==> config.mk <==
export PLATFORM = ihp-sg13g2
export DESIGN_NAME = instr_fetch_flat
export DESIGN_NICKNAME = d
export VERILOG_FILES = /design/src/rtl/instr_fetch_if.sv /design/src/rtl/instr_fetch.sv /design/src/flat_wrapper.sv
export SDC_FILE = /design/constraint.sdc
export NUM_CORES = 1
export LEC_CHECK = 0
export ABC_AREA = 0
export BUFFER_PORTS_ARGS = -buffer_cell sg13g2_buf_2
export CAP_MARGIN = 5
export CORE_ASPECT_RATIO = 1.25
export CORE_UTILIZATION = 35
export DETAILED_ROUTE_END_ITERATION = 10
export HOLD_SLACK_MARGIN = 0.12
export PLACE_DENSITY_LB_ADDON = 0.12
export SETUP_SLACK_MARGIN = 0.3
export SLEW_MARGIN = 20
export SYNTH_ARGS = -nofsm -noshare
export SYNTH_HDL_FRONTEND = slang
export SYNTH_SLANG_ARGS = --single-unit
==> constraint.sdc <==
create_clock -name clk -period 2 [get_ports clk]
set_input_delay 0.1 -clock clk [delete_from_list [all_inputs] [get_ports clk]]
set_output_delay 0.1 -clock clk [all_outputs]
set_load 0.02 [all_outputs]
==> src/rtl/instr_fetch_if.sv <==
// Fetch-side bundle: redirect input, instruction-memory request/response, decode handoff.
// The master modport is the fetch unit; the slave modport is its environment.
interface instr_fetch_if;
  logic        redirect;
  logic [31:0] redirect_pc;
  logic        mem_req_valid;
  logic [31:0] mem_req_addr;
  logic        mem_req_ready;
  logic        mem_rsp_valid;
  logic [31:0] mem_rsp_data;
  logic        inst_valid;
  logic [31:0] inst_data;
  logic [31:0] inst_pc;
  logic        inst_ready;

  modport master (
    input  redirect, redirect_pc, mem_req_ready, mem_rsp_valid, mem_rsp_data, inst_ready,
    output mem_req_valid, mem_req_addr, inst_valid, inst_data, inst_pc
  );

  modport slave (
    output redirect, redirect_pc, mem_req_ready, mem_rsp_valid, mem_rsp_data, inst_ready,
    input  mem_req_valid, mem_req_addr, inst_valid, inst_data, inst_pc
  );
endinterface

==> src/rtl/instr_fetch.sv <==
// Instruction fetch unit: issues word reads from the fetch PC, holds returned words in an
// in-order prefetch queue and hands them to decode; redirects flush and discard stale data.
module instr_fetch #(
  parameter int          DEPTH    = 4,
  parameter logic [31:0] RESET_PC = 32'h0
) (
  input  logic           clk,
  input  logic           rst,
  instr_fetch_if.master  bus
);
  localparam int AW = (DEPTH > 1) ? $clog2(DEPTH) : 1;
  localparam int CW = AW + 1;
  localparam logic [CW:0] DEPTH_W = (CW + 1)'(DEPTH);

  logic [31:0]    fetch_pc;
  logic [31:0]    pc_q   [DEPTH];
  logic [31:0]    data_q [DEPTH];
  logic [DEPTH-1:0] filled_q;
  logic [AW-1:0]  wr_ptr, rd_ptr, fill_ptr;
  logic [CW-1:0]  alloc, drop, pending;

  logic           req_valid, req_fire;
  logic           head_valid, pop;
  logic           rsp_drop, rsp_fill;
  logic [CW:0]    used;
  logic [CW-1:0]  owed;
  logic [CW-1:0]  drop_on_redirect;

  // Credit counts both live entries and stale responses still owed by memory.
  assign used       = {1'b0, alloc} + {1'b0, drop};
  assign req_valid  = rst && !bus.redirect && (used < DEPTH_W);
  assign req_fire   = req_valid && bus.mem_req_ready;
  assign head_valid = (alloc != '0) && filled_q[rd_ptr];
  assign pop        = head_valid && bus.inst_ready;
  assign rsp_drop   = bus.mem_rsp_valid && (drop != '0);
  assign rsp_fill   = bus.mem_rsp_valid && (drop == '0) && (pending != '0);

  // On redirect every unfilled entry becomes a stale response; one arriving now is already paid.
  assign owed             = drop + pending;
  assign drop_on_redirect = (bus.mem_rsp_valid && (owed != '0)) ? owed - CW'(1) : owed;

  assign bus.mem_req_valid = req_valid;
  assign bus.mem_req_addr  = fetch_pc;
  assign bus.inst_valid    = head_valid;
  assign bus.inst_data     = data_q[rd_ptr];
  assign bus.inst_pc       = pc_q[rd_ptr];

  always_ff @(posedge clk or negedge rst) begin
    if (!rst) begin
      fetch_pc <= RESET_PC;
      wr_ptr   <= '0;
      rd_ptr   <= '0;
      fill_ptr <= '0;
      alloc    <= '0;
      drop     <= '0;
      pending  <= '0;
      filled_q <= '0;
      for (int i = 0; i < DEPTH; i++) begin
        pc_q[i]   <= '0;
        data_q[i] <= '0;
      end
    end else if (bus.redirect) begin
      fetch_pc <= bus.redirect_pc;
      wr_ptr   <= '0;
      rd_ptr   <= '0;
      fill_ptr <= '0;
      alloc    <= '0;
      pending  <= '0;
      drop     <= drop_on_redirect;
    end else begin
      if (req_fire) begin
        pc_q[wr_ptr]     <= fetch_pc;
        filled_q[wr_ptr] <= 1'b0;
        wr_ptr           <= wr_ptr + AW'(1);
        fetch_pc         <= fetch_pc + 32'd1;
      end
      // Responses fill strictly in request order, so the oldest unfilled slot is fill_ptr.
      if (rsp_fill) begin
        data_q[fill_ptr]   <= bus.mem_rsp_data;
        filled_q[fill_ptr] <= 1'b1;
        fill_ptr           <= fill_ptr + AW'(1);
      end
      if (pop) begin
        rd_ptr <= rd_ptr + AW'(1);
      end
      alloc   <= alloc + CW'(req_fire) - CW'(pop);
      pending <= pending + CW'(req_fire) - CW'(rsp_fill);
      if (rsp_drop) begin
        drop <= drop - CW'(1);
      end
    end
  end

  // A response nobody asked for means the memory side broke ordering or invented data.
  assert property (@(posedge clk) disable iff (!rst)
    !(bus.mem_rsp_valid && (drop == '0) && (pending == '0)));

endmodule

==> src/flat_wrapper.sv <==
// flat-port wrapper written by rule: the top's interface ports become plain ports
module instr_fetch_flat 
#(
  parameter int          DEPTH    = 4,
  parameter logic [31:0] RESET_PC = 32'h0
)
  (clk, rst, bus_redirect, bus_redirect_pc, bus_mem_req_ready, bus_mem_rsp_valid, bus_mem_rsp_data, bus_inst_ready, bus_mem_req_valid, bus_mem_req_addr, bus_inst_valid, bus_inst_data, bus_inst_pc);
  instr_fetch_if bus_i ();
  input  logic clk;
  input  logic rst;
  input wire logic [$bits(bus_i.redirect)-1:0] bus_redirect;
  input wire logic [$bits(bus_i.redirect_pc)-1:0] bus_redirect_pc;
  input wire logic [$bits(bus_i.mem_req_ready)-1:0] bus_mem_req_ready;
  input wire logic [$bits(bus_i.mem_rsp_valid)-1:0] bus_mem_rsp_valid;
  input wire logic [$bits(bus_i.mem_rsp_data)-1:0] bus_mem_rsp_data;
  input wire logic [$bits(bus_i.inst_ready)-1:0] bus_inst_ready;
  output wire logic [$bits(bus_i.mem_req_valid)-1:0] bus_mem_req_valid;
  output wire logic [$bits(bus_i.mem_req_addr)-1:0] bus_mem_req_addr;
  output wire logic [$bits(bus_i.inst_valid)-1:0] bus_inst_valid;
  output wire logic [$bits(bus_i.inst_data)-1:0] bus_inst_data;
  output wire logic [$bits(bus_i.inst_pc)-1:0] bus_inst_pc;
  assign bus_i.redirect = bus_redirect;
  assign bus_i.redirect_pc = bus_redirect_pc;
  assign bus_i.mem_req_ready = bus_mem_req_ready;
  assign bus_i.mem_rsp_valid = bus_mem_rsp_valid;
  assign bus_i.mem_rsp_data = bus_mem_rsp_data;
  assign bus_i.inst_ready = bus_inst_ready;
  assign bus_mem_req_valid = bus_i.mem_req_valid;
  assign bus_mem_req_addr = bus_i.mem_req_addr;
  assign bus_inst_valid = bus_i.inst_valid;
  assign bus_inst_data = bus_i.inst_data;
  assign bus_inst_pc = bus_i.inst_pc;
  instr_fetch #(.DEPTH(DEPTH), .RESET_PC(RESET_PC)) u_core (.clk(clk), .rst(rst), .bus(bus_i));
endmodule
==> impl_metrics.toml <==
[run_status]
status = "completed"

[timing]
report.final.slew_viol_count = 0
worst_slack_ns = 0.3879
finClkSkew_ns = 0.005907
drv_fanout = 0
hold_viol_final = 0
fin_crit_sh_pct = 80.60
fin_crit_ns = 1.612
setup_tns_ns = 0
finalSetupViolations = 0
whs_ns = 0.1490
worstMarginPinSlew_ns = 0.3151
rsz0062_at_grt = "no"
fmax_ghz = 0.6203
slew_headroom_pct = 87.43

[logic_synthesis]
syn_nets = 1147
syn_area_per_cell_sq_um = 24.91
seq_area_frac_synth_pct = 56.07
ys.flop_type = "dfrbpq_1"
yosysWarnings = 1
syn_inst = 1077
synth.area.top_cells = "dfrbpq_1, mux2_1, mux4_1, buf_1, buf_8"
ys_types = 35
yosysTopAreaCell = "dfrbpq_1"
synth_top_area_share_pct = 56.07
ys_seq_elements = 307
netlist_area_sq_um = 26820

[routing]
wl_metal3_microns = 25430
dr_total_vias = 9468
drc = 0
wire_per_inst_microns = 38.53
routed_wl_microns = 54910
drt_iter0_drc = 462
wirelength_metal2_microns = 29020
firstDrtPassIters = 5
wl_metal4_microns = 456
via_per_inst = 6.644
routed.top_layer = "Metal4"
ant_nets = 0

[critical_path]
r2r_end = "u_core.data_q[68]$_DFFE_PN0P_"
path_common_cell = "buf_2"
arrival_ns = 1.76
cp-end-kind = "flop"
r2r_slack_ns = 0.42
worstSetupStartpointType = "input pin"
r2r_start = "u_core.drop[0]$_DFFE_PN0P_"
crit_chain = "dlygate4sd3_1, buf_2, nand2b_2, nor4_2, buf_2, nand4_1, buf_4, buf_1, mux2_1"
path_class = "in2reg"
crit_fanout = 8
crit_slowest_cell = "dlygate4sd3_1"
rr_worst_depth = 7
required_ns = 2.15
max_stage_delay_ns = 0.36

[cells_and_area]
drive_gt1_share_pct = 18.67
design_area_sq_um = 31800
area_delta_synth_final_pct = 18.54
final_nets = 1495
final_common_cell = "dfrbpq_1"
seq_area_sq_um = 15040
multiInputGateArea_sq_um = 10250
fill_cells = 4346
diodes = 0
layout_common_cells = "dfrbpq_1, mux2_1, buf_2"

[placed_design]
dpl_cell_area_sq_um = 28340
portBuffers = 167
pre_cts_slack_ns = 0.2361
gp_congestion = 0.5022
detailed_place_hpwl_microns = 41190

[global_routing]
antenna_found_initial = 0
grtUsageTotal_pct = 7.386
grt_start_max_net_pins = 9
grt_overflow = 0
grt_pass1_wl_microns = 82460
grt_pass1_vias = 10742

[worst_hold_path]
holdPathEnd = "u_core.bus.mem_req_addr[31]$_DFFE_PN0P_"
hold_start = "bus_redirect_pc[31]"
min_path_type = "in2reg"
worstHoldPathCells = 4

[die]
initial_utilization_pct = 35.44
dieArea_sq_um = 97370
die_y_microns = 344.5
tapCellCount = 0
core_area_sq_um = 75690
die_w_microns = 282.6
ios = 168
rows = 81

[clock_network]
clk_pin_slew_ns = 0.02
clk_latency_ns = 0.27
cts_inserted_buffers = 48
clock-root-buffer = "buf_16"
clock_sinks = 307
cts_tree = "built"
h-tree-depth = 3
clock_tree.buffer_depth = 3

[power]
irDropWorstVdd_mv = 8.012
power_density_nw_per_um2 = 568.7
total_power_mw = 18.08
p_leak_nw = 2983

[run]
cap_violations = 0
==> critical path, delay by kind of cell <==
family	cells	cell delay, ns
buffers and inverters	5	1.00
multiplexers	1	0.18
AND/OR/NAND/NOR	3	0.46
==> worst max-delay path by stage <==
stage,endpoint,start,slack (ns)
floorplan,u_core.bus.mem_req_addr[31]$_DFFE_PN0P_,u_core.bus.mem_req_addr[2]$_DFFE_PN0P_,0.61
global placement,u_core.data_q[127]$_DFFE_PN0P_,u_core.drop[0]$_DFFE_PN0P_,0.24
detailed placement,u_core.data_q[127]$_DFFE_PN0P_,u_core.drop[0]$_DFFE_PN0P_,0.24
CTS,u_core.bus.mem_req_addr[19]$_DFFE_PN0P_,u_core.bus.mem_req_addr[8]$_DFFE_PN0P_,0.34
global route,bus_inst_data[1],u_core.rd_ptr[0]$_DFFE_PN0P_,0.30
finish,u_core.data_q[68]$_DFFE_PN0P_,bus_mem_rsp_valid,0.39
==> stage by stage <==
step	util, %	cells
3_5_place_dp	37.44	1301
6_report	42.01	1425
2_1_floorplan	-	1077
3_3_place_gp	37.44	1301
5_1_grt	42.01	1425
4_1_cts	41.92	1420
==> kinds of logic after synthesis <==
group / after synthesis / synth area share [%]
mux: 327 / 26.96
flops: 307 / 56.07
simple gates: 197 / 7.015
compound gates: 84 / 3.095
xor+xnor: 21 / 1.136
buf+inv: 141 / 5.729
==> where the power goes <==
group	total (mW)	internal (mW)	switching [mW]
Sequential	9.96	9.58	0.381
Clock	5.51	3.64	1.87
Combinational	2.61	1.41	1.20
Total	18.1	14.6	3.46
==> cell usage after synthesis (7+ instances only) <==
| cell | count |
|---|---|
| a21oi_1 | 19 |
| a22oi_1 | 23 |
| and2_1 | 15 |
| and3_1 | 9 |
| buf_1 | 59 |
| buf_2 | 22 |
| buf_4 | 15 |
| buf_8 | 18 |
| dfrbpq_1 | 307 |
| inv_1 | 24 |
| mux2_1 | 262 |
| mux4_1 | 65 |
| nand2_1 | 39 |
| nand3_1 | 19 |
| nand4_1 | 15 |
| nor2_1 | 29 |
| nor2b_1 | 7 |
| nor3_1 | 17 |
| nor4_1 | 15 |
| o21ai_1 | 36 |
| xnor2_1 | 15 |
==> layout make-up <==
cell class	instances	share of cell area (%)
Multi-Input combinational cell	629	32.24
Clock buffer	50	7.133
Sequential cell	307	47.30
Inverter	24	0.4108
Timing Repair Buffer	415	12.92
==> metal layers <==
layer   GRT usage (%)  vias up
Metal5              0        -
Metal4       0.008919        0
Metal3          12.19       66
Metal2          17.94     4486
Metal1              -     4916
==> sequential cells by signal, summed over array words and instances (netlist names), 3 cells and up <==
name                     flops
u_core.pending               3
u_core.bus.mem_req_addr     32
u_core.data_q              128
u_core.drop                  3
u_core.filled_q              4
u_core.alloc                 3
u_core.pc_q                128
==> what timing repair did <==
| action | CTS | global route |
|---|---|---|
| resized for setup | 3 | 9 |
| hold buffers | 65 | 0 |
| setup endpoints to repair | 38 | 94 |
| setup buffers | 4 | 5 |
| endpoints found under the hold margin | 161 | 0 |
| pin swaps | 2 | 2 |
Note: power is estimated with default switching activity, not from simulation.
